**config.mk**
```make
export PLATFORM = asap7
export DESIGN_NAME = ps2_key_decoder
export DESIGN_NICKNAME = d
export VERILOG_FILES = /design/src/rtl/ps2_pkg.sv /design/src/rtl/ps2_rx_frame.sv /design/src/rtl/ps2_key_decoder.sv
export SDC_FILE = /design/constraint.sdc
export NUM_CORES = 1
export LEC_CHECK = 0
export BUFFER_PORTS_ARGS = -buffer_cell BUFx4_ASAP7_75t_R
export CORE_MARGIN = 1
export CORE_UTILIZATION = 61
export CORNER = TC
export CTS_BUF_LIST = BUFx16f_ASAP7_75t_R
export DETAILED_ROUTE_END_ITERATION = 7
export GPL_TIMING_DRIVEN = 0
export HOLD_SLACK_MARGIN = 5.0
export PLACE_DENSITY = 0.91
export SYNTH_ARGS = -nofsm -noshare
export SYNTH_HDL_FRONTEND = slang
export SYNTH_SLANG_ARGS = --single-unit
```
**constraint.sdc**
```tcl
# times in ps, capacitances in fF
create_clock -name clk -period 350 [get_ports clk]
set_input_delay 70 -clock clk [delete_from_list [all_inputs] [get_ports clk]]
set_output_delay 70 -clock clk [all_outputs]
set_load 1 [all_outputs]
```
**src/rtl/ps2_pkg.sv**
```systemverilog
// Shared PS/2 protocol constants, frame-state encoding and the parity helper
// used by the receive path and the key decoder.
package ps2_pkg;

  localparam logic [7:0] PS2_EXT    = 8'hE0;
  localparam logic [7:0] PS2_BRK    = 8'hF0;
  localparam logic [7:0] PS2_PAUSE  = 8'hE1;
  localparam logic [7:0] PS2_BAT    = 8'hAA;
  localparam logic [7:0] PS2_ACK    = 8'hFA;
  localparam logic [7:0] PS2_ECHO   = 8'hEE;
  localparam logic [7:0] PS2_RESEND = 8'hFE;
  localparam logic [7:0] PS2_ERR0   = 8'h00;
  localparam logic [7:0] PS2_ERR1   = 8'hFF;

  localparam logic [7:0] KEY_UP    = 8'h75;
  localparam logic [7:0] KEY_DOWN  = 8'h72;
  localparam logic [7:0] KEY_LEFT  = 8'h6B;
  localparam logic [7:0] KEY_RIGHT = 8'h74;

  localparam logic [1:0] ST_IDLE   = 2'd0;
  localparam logic [1:0] ST_DATA   = 2'd1;
  localparam logic [1:0] ST_PARITY = 2'd2;
  localparam logic [1:0] ST_STOP   = 2'd3;

  // Odd parity holds when the data bits plus the parity bit carry an odd number of ones.
  function automatic logic odd_parity_ok(input logic [7:0] data, input logic par);
    return ^{data, par};
  endfunction

endpackage

```
**src/rtl/ps2_rx_frame.sv**
```systemverilog
// PS/2 device-to-host frame receiver: synchronises and debounces the raw lines,
// shifts in start/8 data/parity/stop and reports a byte or a frame error.
module ps2_rx_frame
  import ps2_pkg::*;
#(
  parameter int unsigned FILTER_LEN     = 8,
  parameter int unsigned TIMEOUT_CYCLES = 20000
) (
  input  logic       clk,
  input  logic       rst,
  input  logic       ps2_clk_i,
  input  logic       ps2_data_i,
  output logic [7:0] byte_o,
  output logic       byte_valid_o,
  output logic       frame_err_o,
  output logic       timeout_o
);

  localparam int unsigned FCNT_W = $clog2(FILTER_LEN + 1);
  localparam int unsigned TO_W   = $clog2(TIMEOUT_CYCLES + 1);

  logic [1:0]        clk_sync_q, dat_sync_q;
  logic              fclk_q, fclk_d;
  logic [FCNT_W-1:0] fcnt_q, fcnt_d;
  logic              strobe_q, strobe_d;
  logic [1:0]        state_q, state_d;
  logic [2:0]        bit_cnt_q, bit_cnt_d;
  logic [7:0]        shift_q, shift_d;
  logic              par_q, par_d;
  logic [TO_W-1:0]   to_cnt_q, to_cnt_d;
  logic [7:0]        byte_q, byte_d;
  logic              byte_valid_q, byte_valid_d;
  logic              frame_err_q, frame_err_d;
  logic              timeout_q, timeout_d;
  logic              data_s;

  assign data_s = dat_sync_q[1];

  // Clock filter: the filtered level flips only after FILTER_LEN consecutive differing samples.
  always_comb begin
    fclk_d   = fclk_q;
    fcnt_d   = FCNT_W'(0);
    strobe_d = 1'b0;
    if (clk_sync_q[1] != fclk_q) begin
      if (fcnt_q == FCNT_W'(FILTER_LEN - 1)) begin
        fclk_d   = ~fclk_q;
        strobe_d = fclk_q;
      end else begin
        fcnt_d = fcnt_q + FCNT_W'(1);
      end
    end else begin
      fcnt_d = FCNT_W'(0);
    end
  end

  // Frame FSM, one step per strobe; a stalled frame times out back to idle.
  always_comb begin
    state_d      = state_q;
    bit_cnt_d    = bit_cnt_q;
    shift_d      = shift_q;
    par_d        = par_q;
    to_cnt_d     = to_cnt_q;
    byte_d       = byte_q;
    byte_valid_d = 1'b0;
    frame_err_d  = 1'b0;
    timeout_d    = 1'b0;
    if (strobe_q) begin
      to_cnt_d = TO_W'(0);
      case (state_q)
        ST_IDLE: begin
          if (!data_s) begin
            state_d   = ST_DATA;
            bit_cnt_d = 3'd0;
          end else begin
            state_d = ST_IDLE;
          end
        end
        ST_DATA: begin
          shift_d   = {data_s, shift_q[7:1]};
          bit_cnt_d = bit_cnt_q + 3'd1;
          if (bit_cnt_q == 3'd7) begin
            state_d = ST_PARITY;
          end else begin
            state_d = ST_DATA;
          end
        end
        ST_PARITY: begin
          par_d   = data_s;
          state_d = ST_STOP;
        end
        ST_STOP: begin
          state_d = ST_IDLE;
          if (data_s && odd_parity_ok(shift_q, par_q)) begin
            byte_d       = shift_q;
            byte_valid_d = 1'b1;
          end else begin
            frame_err_d = 1'b1;
          end
        end
        default: state_d = ST_IDLE;
      endcase
    end else if (state_q != ST_IDLE) begin
      if (to_cnt_q == TO_W'(TIMEOUT_CYCLES - 1)) begin
        state_d     = ST_IDLE;
        to_cnt_d    = TO_W'(0);
        frame_err_d = 1'b1;
        timeout_d   = 1'b1;
      end else begin
        to_cnt_d = to_cnt_q + TO_W'(1);
      end
    end else begin
      to_cnt_d = TO_W'(0);
    end
  end

  // State registers for synchroniser, filter and frame FSM.
  always_ff @(posedge clk or posedge rst) begin
    if (rst) begin
      clk_sync_q   <= 2'b11;
      dat_sync_q   <= 2'b11;
      fclk_q       <= 1'b1;
      fcnt_q       <= FCNT_W'(0);
      strobe_q     <= 1'b0;
      state_q      <= ST_IDLE;
      bit_cnt_q    <= 3'd0;
      shift_q      <= 8'h00;
      par_q        <= 1'b0;
      to_cnt_q     <= TO_W'(0);
      byte_q       <= 8'h00;
      byte_valid_q <= 1'b0;
      frame_err_q  <= 1'b0;
      timeout_q    <= 1'b0;
    end else begin
      clk_sync_q   <= {clk_sync_q[0], ps2_clk_i};
      dat_sync_q   <= {dat_sync_q[0], ps2_data_i};
      fclk_q       <= fclk_d;
      fcnt_q       <= fcnt_d;
      strobe_q     <= strobe_d;
      state_q      <= state_d;
      bit_cnt_q    <= bit_cnt_d;
      shift_q      <= shift_d;
      par_q        <= par_d;
      to_cnt_q     <= to_cnt_d;
      byte_q       <= byte_d;
      byte_valid_q <= byte_valid_d;
      frame_err_q  <= frame_err_d;
      timeout_q    <= timeout_d;
    end
  end

  assign byte_o       = byte_q;
  assign byte_valid_o = byte_valid_q;
  assign frame_err_o  = frame_err_q;
  assign timeout_o    = timeout_q;

endmodule

```
**src/rtl/ps2_key_decoder.sv**
```systemverilog
// Set-2 scan-code decoder: turns received bytes into one key_valid pulse per make
// code, tracking E0/F0 prefixes and swallowing the Pause sequence.
module ps2_key_decoder
  import ps2_pkg::*;
#(
  parameter int unsigned FILTER_LEN     = 8,
  parameter int unsigned TIMEOUT_CYCLES = 20000
) (
  input  logic       clk,
  input  logic       rst,
  input  logic       ps2_clk,
  input  logic       ps2_data,
  output logic [7:0] key_code,
  output logic       key_valid,
  output logic       key_extended,
  output logic       frame_err
);

  logic [7:0] byte_s;
  logic       byte_valid_s;
  logic       timeout_s;

  logic       ext_q, ext_d;
  logic       brk_q, brk_d;
  logic [2:0] skip_q, skip_d;
  logic [7:0] code_q, code_d;
  logic       kext_q, kext_d;
  logic       kvalid_q, kvalid_d;

  ps2_rx_frame #(
    .FILTER_LEN    (FILTER_LEN),
    .TIMEOUT_CYCLES(TIMEOUT_CYCLES)
  ) u_rx (
    .clk         (clk),
    .rst         (rst),
    .ps2_clk_i   (ps2_clk),
    .ps2_data_i  (ps2_data),
    .byte_o      (byte_s),
    .byte_valid_o(byte_valid_s),
    .frame_err_o (frame_err),
    .timeout_o   (timeout_s)
  );

  // Prefix tracking and make-code acceptance; skip_q swallows the tail of a Pause sequence.
  always_comb begin
    ext_d    = ext_q;
    brk_d    = brk_q;
    skip_d   = skip_q;
    code_d   = code_q;
    kext_d   = kext_q;
    kvalid_d = 1'b0;
    if (timeout_s) begin
      ext_d = 1'b0;
      brk_d = 1'b0;
    end else if (byte_valid_s) begin
      if (skip_q != 3'd0) begin
        skip_d = skip_q - 3'd1;
      end else begin
        case (byte_s)
          PS2_PAUSE: skip_d = 3'd7;
          PS2_EXT:   ext_d  = 1'b1;
          PS2_BRK:   brk_d  = 1'b1;
          PS2_BAT, PS2_ACK, PS2_ECHO, PS2_RESEND, PS2_ERR0, PS2_ERR1: kvalid_d = 1'b0;
          default: begin
            if (!brk_q) begin
              code_d   = byte_s;
              kext_d   = ext_q;
              kvalid_d = 1'b1;
            end else begin
              kvalid_d = 1'b0;
            end
            ext_d = 1'b0;
            brk_d = 1'b0;
          end
        endcase
      end
    end else begin
      kvalid_d = 1'b0;
    end
  end

  // Decoder state and registered key outputs.
  always_ff @(posedge clk or posedge rst) begin
    if (rst) begin
      ext_q    <= 1'b0;
      brk_q    <= 1'b0;
      skip_q   <= 3'd0;
      code_q   <= 8'h00;
      kext_q   <= 1'b0;
      kvalid_q <= 1'b0;
    end else begin
      ext_q    <= ext_d;
      brk_q    <= brk_d;
      skip_q   <= skip_d;
      code_q   <= code_d;
      kext_q   <= kext_d;
      kvalid_q <= kvalid_d;
    end
  end

  assign key_code     = code_q;
  assign key_extended = kext_q;
  assign key_valid    = kvalid_q;

endmodule
```
==> metrics.md, run 1 <==
| Metric | Value |
|---|---|
| Outcome | finished, final reports clean |
| Yosys top cell area share | 51.6% |
| Hold_buf cts | 0 |
| Die H | 10.8 um |
| Dpl cells | 442 |
| Total grt overflow | 0 |
| Pwr Total | 0.446 mW |
| Die area | 118 um^2 |
| Worst-path fanout max | 10 |
| Final cell count without fillers | 457 |
| I/O Buffers | 14 |
| Final setup viols | 0 |
| Largest net degree at the start of global routing | 30 |
| Syn Inst Count | 298 |
| Later-pin clock latency in the skew report | 46 ps |
| Post-DP HPWL | 514 um |
| Inserted Diodes | 0 |
| IO Count | 15 |
| # rows | 32 |
| Drt total wl | 699 um |
| H-tree lvl count | 3 |
| Tcrit/Tclk final | 88.3% |
| Vias in the first global route | 2778 |
| Setup bufs post-CTS | 0 |
| WL M2 | 249 um |
| CTS tree | built |
| Seq/Total Area, Yosys | 51.6% |
| Placer Congestion | 0.550 |
| DP Area | 54.4 um^2 |
| Final Hold Fails | 0 |
| Switching pwr | 0.119 mW |
| Detailed-router iteration count before antenna repair | 4 |
| Req. time, crit path | 376 ps |
| MaxCap Viol Count | 0 |
| Syn avg cell area | 0.160 um^2 |
| Slew Viols, Final | 0 |
| WL per Instance | 1.53 um |
| M4 wire length | 49 um |
| Final Critical Period | 309 ps |
| Worst Clk Skew | 3.48 ps |
| Ys async rst share | 100% |
| FMAX | 3.24 GHz |
| Horiz. Die Dim | 10.8 um |
| Main area contributors after synthesis | DFFASRHQNx1 52%, NAND2x1 4.8%, AOI21x1 4.2%, AND2x2 3.7%, AND3x1 3.5% |
| FF+latch count, synth | 65 |
| R2R cell count | 7 |
| Clock sinks | 65 |
| Iter 0 DRT Violations | 67 |
| Switching Share | 26.6% |
| Post-synthesis cell area | 47.7 um^2 |
| Via/cell ratio | 6.53 |
| Final instance area | 57.6 um^2 |
| Final #Nets | 393 |
| First-pass GRT wire length | 1230 um |
| Post-CTS Resized | 0 |
| Max rail drop VDD | 4.49 mV |
| Clock Tree Root | BUFx16f |
| Crit path launch type | register |
| Num CTS Buffers | 9 |
| Prevailing post-synth register cell | DFFASRHQNx1 |
| Worst Hold Class | in2reg |
| Design internal power | 0.328 mW |
| PwrDens | 7740 nW/um^2 |
| Area delta synth->final | 20.8% |
| # DRC | 0 |
| Comb power frac | 6.8% |
| Library cells used by synthesis | 34 |
| Via count | 2982 |
| Initial cell density of the core | 62.7% |
| Total GRT Usage | 7.80% |
| Worst Max-Slew Pin Slew | 77.8 ps |
| Rel. slew slack | 75.7% |
| Sequential Power Share | 31.9% |
| Clock Tree Buf Depth | 2 |
| Crit end category | register |
| Crit Path Class | reg2reg |
| Worst hold path stage count | 1 |
| RSZ-0062 raised after global routing | false |
| Clock share of power | 61.3% |
| Leak | 48.7 nW |
| WL M3 | 382 um |
| Leading cell type by number of instances after synthesis | DFFASRHQNx1 |
| Yosys top cell by area | DFFASRHQNx1 |
| Setup_tns | 0 ps |
| Core area | 76.0 um^2 |
| YS warnings | 1 |
| Post-DRT Antenna Nets | 0 |
| FILL cells | 329 |
| Layout cell share with drive strength beyond 1 | 27.0% |
| Commonest cells in the netlist | 65 x DFFASRHQNx1, 33 x INVx1, 26 x NAND2x1, 20 x AND2x2, 19 x AND3x1 |
| Clk slew on worst S/H paths | 10 ps |
| Final Util | 75.8% |
| Arrival @ worst endpoint | 335 ps |
power groups by stage:
stage               clock network [mW]  logic (mW)  registers, mW
finish                           0.273      0.0305          0.142
global route                     0.283      0.0324          0.143
CTS                              0.275      0.0303          0.142
detailed placement                   0      0.0302          0.144
global placement                     0      0.0275          0.144
floorplan                            0      0.0253          0.144
worst max-delay path, cell delays in order, from the launching register on:
cell and delay (ps):
DFFASRHQNx1 79, INVx1 35, OR4x1 29, AND4x2 41
AND4x2 40, BUFx12f 23, BUFx12f 19, OA21x2 21
path summary, 6_finish.rpt:
kind | from | end | slack, ps
min in group asynchronous | rst | key_code[7]$_DFFE_PP0P_ | 48
setup / recovery | u_rx.byte_o[4]$_DFFE_PP0P_ | key_code[0]$_DFFE_PP0P_ | 41
setup reg to reg | u_rx.byte_o[4]$_DFFE_PP0P_ | key_code[0]$_DFFE_PP0P_ | 41
hold / removal | ps2_clk | u_rx.clk_sync_q[0]$_DFF_PP1_ | 34
max in group asynchronous | rst | u_rx.clk_sync_q[1]$_DFF_PP1_ | 211
hold reg to reg | u_rx.clk_sync_q[0]$_DFF_PP1_ | u_rx.clk_sync_q[1]$_DFF_PP1_ | 47
layout make-up:
cell class / count / area (um^2) / share of cell area (%)
Tie cell: 65 / 2.84 / 4.93
Tap cell: 64 / 1.87 / 3.24
Sequential cell: 65 / 24.6 / 42.8
Clock inverter: 6 / 0.335 / 0.582
Multi-Input combinational cell: 187 / 19.9 / 34.6
Inverter: 33 / 1.46 / 2.53
Timing Repair Buffer: 16 / 2.01 / 3.49
Clock buffer: 9 / 2.89 / 5.01
Buffer: 12 / 1.68 / 2.91
cell families after synthesis:
family,Yosys count,synth area share [%]
xor+xnor,18,6.14
compound gates,50,11.8
flops,65,51.6
other cells,1,0.0917
simple gates,119,23.8
buf+inv,45,6.54
cells in the final DEF (no fill, tap or decap), types with 2 or more instances in the layout:
master	n
OR4x1	9
INVx1	33
AND3x2	2
NOR2x1	3
TIEHIx1	65
XNOR2x1	3
OA21x2	15
BUFx16f	10
DFFASRHQNx1	65
BUFx2	3
BUFx4	14
AND4x2	2
XNOR2x2	7
INVx2	6
AND4x1	11
OAI21x1	5
NAND2x1	26
NAND3x2	2
BUFx12f	3
AND3x1	19
OR3x1	18
AO21x1	7
AOI21x1	17
BUFx6f	5
OR2x2	5
XOR2x2	8
AND2x2	20
metrics by stage:
stage,setup WS (ps),hold WS [ps]
floorplan,24.2,46.6
global placement,-54.7,47.3
detailed placement,49.3,47.6
CTS,44.8,32.4
global route,34.4,31.6
finish,40.9,33.8
sequential cells by signal, summed over array words and instances, names as in the netlist, 3 cells and up:
register,count
u_rx.bit_cnt_q,3
u_rx.fcnt_q,4
u_rx.byte_o,8
u_rx.shift_q,8
u_rx.to_cnt_q,15
key_code,8
skip_q,3
per-layer routing:
metal	share of wire [%]	track usage, %
M7	0	0
M6	0	0
M5	2.4	2.88
M4	7.0	1.84
M3	55	16.3
M2	36	17.2
No activity file was read; power rests on OpenSTA's default activity.
==> inputs of run 2 (changes only) <==
--- a/config.mk
+++ b/config.mk
@@ -7,13 +7,13 @@
 export LEC_CHECK = 0
 export BUFFER_PORTS_ARGS = -buffer_cell BUFx4_ASAP7_75t_R
 export CORE_MARGIN = 1
-export CORE_UTILIZATION = 61
+export CORE_UTILIZATION = 66
 export CORNER = TC
 export CTS_BUF_LIST = BUFx16f_ASAP7_75t_R
 export DETAILED_ROUTE_END_ITERATION = 7
 export GPL_TIMING_DRIVEN = 0
 export HOLD_SLACK_MARGIN = 5.0
-export PLACE_DENSITY = 0.91
+export PLACE_DENSITY = 0.95
 export SYNTH_ARGS = -nofsm -noshare
 export SYNTH_HDL_FRONTEND = slang
 export SYNTH_SLANG_ARGS = --single-unit
==> constraint.sdc (replaced) <==
# times in ps, capacitances in fF
create_clock -name clk -period 360 [get_ports clk]
set_input_delay 72 -clock clk [delete_from_list [all_inputs] [get_ports clk]]
set_output_delay 72 -clock clk [all_outputs]
set_load 1 [all_outputs]
==> run 2 against run 1 <==
Against the previous run: non-clock buffer count stayed put; register-to-register slack improved by 7 ps; combinational power is essentially flat; largest cell class unchanged; first-iteration DRC count is 40% lower; global-route usage rose by 1.3 points; highest routed layer unchanged.
==> metrics.md, run 2 (synthesis gave the netlist of run 1 again) <==
| Metric | Value |
|---|---|
| Worst-path fanout max | 10 |
| RSZ-0062 raised after global routing | false |
| Via count | 2979 |
| Min-Delay Endpoint | u_rx.dat_sync_q[0]$_DFF_PP1_ |
| Die area | 110 um^2 |
| Via/cell ratio | 6.53 |
| Tcrit/Tclk final | 86.8% |
| FMAX | 3.20 GHz |
| R2R cell count | 7 |
| First-pass GRT wire length | 1290 um |
| # DRC | 0 |
| Worst hold path stage count | 1 |
| Final Util | 81.8% |
| RR Startpoint | u_rx.byte_o[0]$_DFFE_PP0P_ |
| Outcome | finished, final reports clean |
| Inserted Diodes | 0 |
| Iter 0 DRT Violations | 40 |
| Dpl cells | 440 |
| Max reg flops | 15 |
| Detailed-router iteration count before antenna repair | 4 |
| Final Hold Fails | 0 |
| Final setup viols | 0 |
| Clock Tree Buf Depth | 2 |
| Placer Congestion | 0.595 |
| PwrDens | 7610 nW/um^2 |
| Clock sinks | 65 |
| Worst Clk Skew | 3.36 ps |
| Max rail drop VDD | 3.24 mV |
| Clk slew on worst S/H paths | 10 ps |
| Layout cell share with drive strength beyond 1 | 27.2% |
| Place WS | 59.4 ps |
| Initial cell density of the core | 67.7% |
| Drt total wl | 751 um |
| # rows | 31 |
| Crit Path Class | reg2reg |
| Largest net degree at the start of global routing | 29 |
| Rel. slew slack | 79.0% |
| Core area | 70.5 um^2 |
| Crit path launch type | register |
| DP Area | 54.4 um^2 |
| FILL cells | 271 |
| WL per Instance | 1.65 um |
| R2r setup slk | 47 ps |
| Post-route setup slack | 47.5 ps |
| Final #Nets | 393 |
| Worst Max-Slew Pin Slew | 67.1 ps |
| Clock Tree Root | BUFx16f |
| Die H | 10.5 um |
| Final Critical Period | 313 ps |
| H-tree lvl count | 3 |
| Vias in the first global route | 2835 |
| Slew Viols, Final | 0 |
| Leak | 48.9 nW |
| I/O Buffers | 14 |
| R2R Path End | key_extended$_DFFE_PP0P_ |
| Num CTS Buffers | 9 |
| Most frequent cells in the layout | 65 x DFFASRHQNx1, 65 x TIEHIx1, 33 x INVx1, 26 x NAND2x1, 20 x AND2x2 |
| CTS tree | built |
| WHS | 35.6 ps |
| Worst Hold Class | in2reg |
| Final cell count without fillers | 456 |
| Post-CTS Resized | 0 |
| Horiz. Die Dim | 10.5 um |
| Hold Crit Start | ps2_data |
| Crit end category | register |
| Largest reg by FF count | u_rx.to_cnt_q |
| Post-DP HPWL | 531 um |
| Total GRT Usage | 9.07% |
| Setup bufs post-CTS | 0 |
| Later-pin clock latency in the skew report | 46 ps |
| Total grt overflow | 0 |
| Req. time, crit path | 386 ps |
| IO Count | 15 |
| Arrival @ worst endpoint | 339 ps |
| Area delta synth->final | 20.9% |
| MaxCap Viol Count | 0 |
| Hold_buf cts | 0 |
| Post-DRT Antenna Nets | 0 |
| Final instance area | 57.7 um^2 |
## run 2: critical path: stages, from the launching register on
cell and delay (ps):
DFFASRHQNx1 79, INVx1 39, OR3x1 25, AND4x2 43, AND4x2 41, BUFx12f 23, BUFx12f 19, OA21x2 20
## run 2: per-layer routing
| layer | vias up | wire, um | GRT usage [%] |
|---|---|---|---|
| M5 | 0 | 15 | 2.49 |
| M2 | 1663 | 258 | 19.2 |
| M3 | 191 | 415 | 20.2 |
| M4 | 21 | 62 | 2.13 |
| M6 | 0 | 0 | 0 |
| M7 | - | 0 | 0 |
| M1 | 1104 | - | - |
## run 2: where the power goes
group / switching, mW / leakage (nW) / internal, mW
Combinational: 0.0166 / 34.6 / 0.0138
Clock: 0.0947 / 4.96 / 0.176
Sequential: 0.00788 / 9.32 / 0.130
Total: 0.119 / 48.9 / 0.320
## run 2: layout make-up
class / instances / area, um^2 / share of cell area, %
repair buffers: 16 / 2.07 / 3.59
plain buffers: 12 / 1.68 / 2.91
flip-flops and latches: 65 / 24.6 / 42.7
clock inverters: 7 / 0.408 / 0.707
well taps: 62 / 1.81 / 3.13
multi-input cells: 187 / 19.9 / 34.5
inverters: 33 / 1.46 / 2.53
clock buffers: 9 / 2.89 / 5.00
tie cells: 65 / 2.84 / 4.93
## run 2: metrics by stage
| step | TNS [ps] | power [mW] |
|---|---|---|
| 2_1_floorplan | 0 | 0.164 |
| 3_3_place_gp | -220 | 0.167 |
| 3_5_place_dp | 0 | 0.170 |
| 4_1_cts | 0 | 0.438 |
| 5_1_grt | 0 | 0.449 |
| 6_report | 0 | 0.439 |
## run 2: worst max-delay path by stage
stage	start	to	slack, ps	cells past startpoint
after floorplan	rst	u_rx.clk_sync_q[0]$_DFF_PP1_	32	1
after global placement	rst	u_rx.fclk_q$_DFFE_PP1P_	-44	2
after detailed placement	u_rx.byte_o[0]$_DFFE_PP0P_	key_code[7]$_DFFE_PP0P_	59	7
after CTS	u_rx.byte_o[0]$_DFFE_PP0P_	key_code[7]$_DFFE_PP0P_	50	7
after global routing	u_rx.byte_o[4]$_DFFE_PP0P_	key_code[7]$_DFFE_PP0P_	41	7
final	u_rx.byte_o[0]$_DFFE_PP0P_	key_extended$_DFFE_PP0P_	47	7
==> inputs of run 3 (changes only) <==
--- a/config.mk
+++ b/config.mk
@@ -16,4 +16,6 @@
 export PLACE_DENSITY = 0.95
 export SYNTH_ARGS = -nofsm -noshare
 export SYNTH_HDL_FRONTEND = slang
+export SYNTH_HIERARCHICAL = 1
+export SYNTH_MINIMUM_KEEP_SIZE = 0
 export SYNTH_SLANG_ARGS = --single-unit
==> run 3 against run 2 <==
Against the previous run: clock skew increased by 2.3 ps; cell count grew 0.66%; wire length is 1.6% higher; critical path depth down 1; first-iteration DRC count increased by 38%; clock power rose by 1%.
==> metrics.md, run 3 <==
| Metric | Value |
|---|---|
| Outcome | finished, final reports clean |
| Syn avg cell area | 0.157 um^2 |
| I/O Buffers | 14 |
| FMAX | 2.83 GHz |
| Yosys top cell by area | DFFASRHQNx1 |
| H-tree lvl count | 3 |
| Design internal power | 0.320 mW |
| Req. time, crit path | 392 ps |
| Detailed-router iteration count before antenna repair | 4 |
| Final Critical Period | 353 ps |
| Seq/Total Area, Yosys | 52.6% |
| WL per Instance | 1.66 um |
| CP Capture Point | u_rx/to_cnt_q[13]$_DFF_PP0_ |
| Post-synthesis cell area | 46.8 um^2 |
| Layout cell share with drive strength beyond 1 | 28.1% |
| Crit end category | register |
| Horiz. Die Dim | 10.4 um |
| Yosys top cell area share | 52.6% |
| Die area | 109 um^2 |
| RSZ-0062 raised after global routing | false |
| Dpl cells | 437 |
| Placer Congestion | 0.549 |
| Post-DRT Antenna Nets | 0 |
| WHS | 33.7 ps |
| Post-CTS Resized | 0 |
| Worst hold path stage count | 1 |
| Post-DP HPWL | 525 um |
| Area delta synth->final | 21.5% |
| RR Startpoint | u_rx/to_cnt_q[2]$_DFF_PP0_ |
| Leak | 45.0 nW |
| Final setup viols | 0 |
| Drt total wl | 763 um |
| Library cells used by synthesis | 33 |
| Clock sinks | 65 |
| Worst Max-Slew Pin Slew | 134 ps |
| Slew Viols, Final | 0 |
| Iter 0 DRT Violations | 55 |
| Crit Path Class | reg2reg |
| Total grt overflow | 0 |
| Clock share of power | 62.0% |
| # DRC | 0 |
| Sequential Power Share | 31.2% |
| Crit path largest cell delay | 69 ps |
| Worst Clk Skew | 5.67 ps |
| Final Hold Fails | 0 |
| Final cell count without fillers | 459 |
| Main area contributors after synthesis | DFFASRHQNx1 53%, INVx1 4.1%, AND3x1 3.7%, AOI21x1 3.7%, XNOR2x2 3.4% |
| Syn Inst Count | 299 |
| CTS tree | built |
| M4 wire length | 75 um |
| Final #Nets | 398 |
| Comb power frac | 6.8% |
| WL M3 | 403 um |
| Pwr Total | 0.442 mW |
| R2r setup slk | 7 ps |
| Worst Hold Class | in2reg |
| Crit path launch type | register |
| Prevailing post-synth register cell | DFFASRHQNx1 |
| # rows | 30 |
| Initial cell density of the core | 69.1% |
| Critical Path Source | u_rx/to_cnt_q[2]$_DFF_PP0_ |
| Later-pin clock latency in the skew report | 48 ps |
| Largest reg by FF count | u_rx/to_cnt_q |
| Max rail drop VDD | 4.76 mV |
| Clk slew on worst S/H paths | 10 ps |
| Leading cell type by number of instances after synthesis | DFFASRHQNx1 |
| Arrival @ worst endpoint | 384 ps |
| Switching Share | 27.6% |
| PwrDens | 7770 nW/um^2 |
| First-pass GRT wire length | 1270 um |
| Slowest-stage cell, CP | DFFASRHQNx1 |
| Commonest cells in the netlist | 65 x DFFASRHQNx1, 44 x INVx1, 20 x AND3x1, 17 x NAND2x1, 16 x AND2x2 |
| Ys async rst share | 100% |
| Vias in the first global route | 2833 |
| Max reg flops | 15 |
| Die H | 10.4 um |
| Via/cell ratio | 6.77 |
| Rel. slew slack | 58.3% |
| Largest net degree at the start of global routing | 30 |
| IO Count | 15 |
| Most frequent cells in the layout | 65 x DFFASRHQNx1, 65 x TIEHIx1, 44 x INVx1, 20 x AND3x1, 17 x NAND2x1 |
| Inserted Diodes | 0 |
| Total GRT Usage | 8.98% |
| Num CTS Buffers | 9 |
| Tcrit/Tclk final | 98.0% |
| WL M2 | 249 um |
| Core area | 67.8 um^2 |
| R2R cell count | 6 |
| R2R Path End | u_rx/to_cnt_q[13]$_DFF_PP0_ |
| Via count | 3107 |
| CP Cell Sequence | OR5x1 -> OR5x1 -> OR3x1 -> OR3x1 -> XOR2x2 -> AND2x2 |
| Worst-path fanout max | 4 |
| Clock Tree Buf Depth | 2 |
| FILL cells | 274 |
| Clock Tree Root | BUFx16f |
| MaxCap Viol Count | 0 |
| Switching pwr | 0.122 mW |
| FF+latch count, synth | 65 |
| YS warnings | 33 |
## run 3: changes by cell type after synthesis, sizes merged, moves of 3 or more
cell	change
INV	+11
NAND2	-9
OR3	-5
OR4	+5
AND2	-4
BUF	-4
NOR2	+3
## run 3: how the worst min path moves through the flow
stage                                         to                         start  slack, ps
CTS                 u_rx/clk_sync_q[0]$_DFF_PP1_                       ps2_clk         34
global route        u_rx/clk_sync_q[0]$_DFF_PP1_                       ps2_clk         34
detailed placement  u_rx/clk_sync_q[1]$_DFF_PP1_  u_rx/clk_sync_q[0]$_DFF_PP1_         49
floorplan           u_rx/clk_sync_q[1]$_DFF_PP1_  u_rx/clk_sync_q[0]$_DFF_PP1_         47
global placement    u_rx/clk_sync_q[1]$_DFF_PP1_  u_rx/clk_sync_q[0]$_DFF_PP1_         47
finish              u_rx/clk_sync_q[0]$_DFF_PP1_                       ps2_clk         34
## run 3: area by class of cell
type / instances / area (um^2) / area share [%]
timing repair buffer: 21 / 2.22 / 3.90
buffer: 8 / 0.598 / 1.05
tap: 60 / 1.75 / 3.08
clock buffer: 9 / 2.89 / 5.07
multi-input combinational: 180 / 19.6 / 34.4
tie: 65 / 2.84 / 5.00
sequential: 65 / 24.6 / 43.3
inverter: 44 / 1.94 / 3.41
clock inverter: 7 / 0.452 / 0.794
## run 3: what timing repair did
action                                  in CTS  in global routing
hold buffers                                 0                  0
endpoints found under the setup margin       2                  1
pin swaps                                    1                  0
setup buffers                                2                  4
## run 3: worst max-delay path: cells and delay by family (launching register included)
family | cells | cell delay [ps]
flops | 1 | 69
xor+xnor | 1 | 39
simple gates | 5 | 226
## run 3: logic make-up (layout without fill, tap and decap cells)
group,Yosys count,after routing,share of synthesized area [%]
DFF,65,65,52.6
buffers and inverters,52,89,5.39
and+or+nand+nor,117,117,25.0
AOI/OAI and AO/OA,46,46,11.0
xor gates and xnor gates,17,17,5.85
other,2,65,0.187
## run 3: metal layers
layer	track usage [%]	up-vias
M6	0	0
M1	-	1129
M7	0	-
M3	18.0	224
M2	19.3	1711
M5	4.00	2
M4	2.85	41
## run 3: metrics by stage
stage                     setup WS [ps]  TNS [ps]  util, %  instance area (um^2)
after floorplan                    6.49         0        -                  49.6
after global placement            -8.86     -8.86     77.8                  52.8
after detailed placement          -13.5     -19.1     78.2                  53.0
after CTS                          6.22         0     83.4                  56.5
after global routing               2.84         0     83.9                  56.9
final                              7.07         0     83.9                  56.9
## run 3: power by group through the flow
stage | combinational [mW] | sequential [mW] | clock [mW]
2_1_floorplan | 0.0252 | 0.139 | 0
4_1_cts | 0.0297 | 0.138 | 0.275
3_3_place_gp | 0.0275 | 0.140 | 0
6_report | 0.0301 | 0.138 | 0.274
5_1_grt | 0.0321 | 0.138 | 0.282
3_5_place_dp | 0.0291 | 0.140 | 0
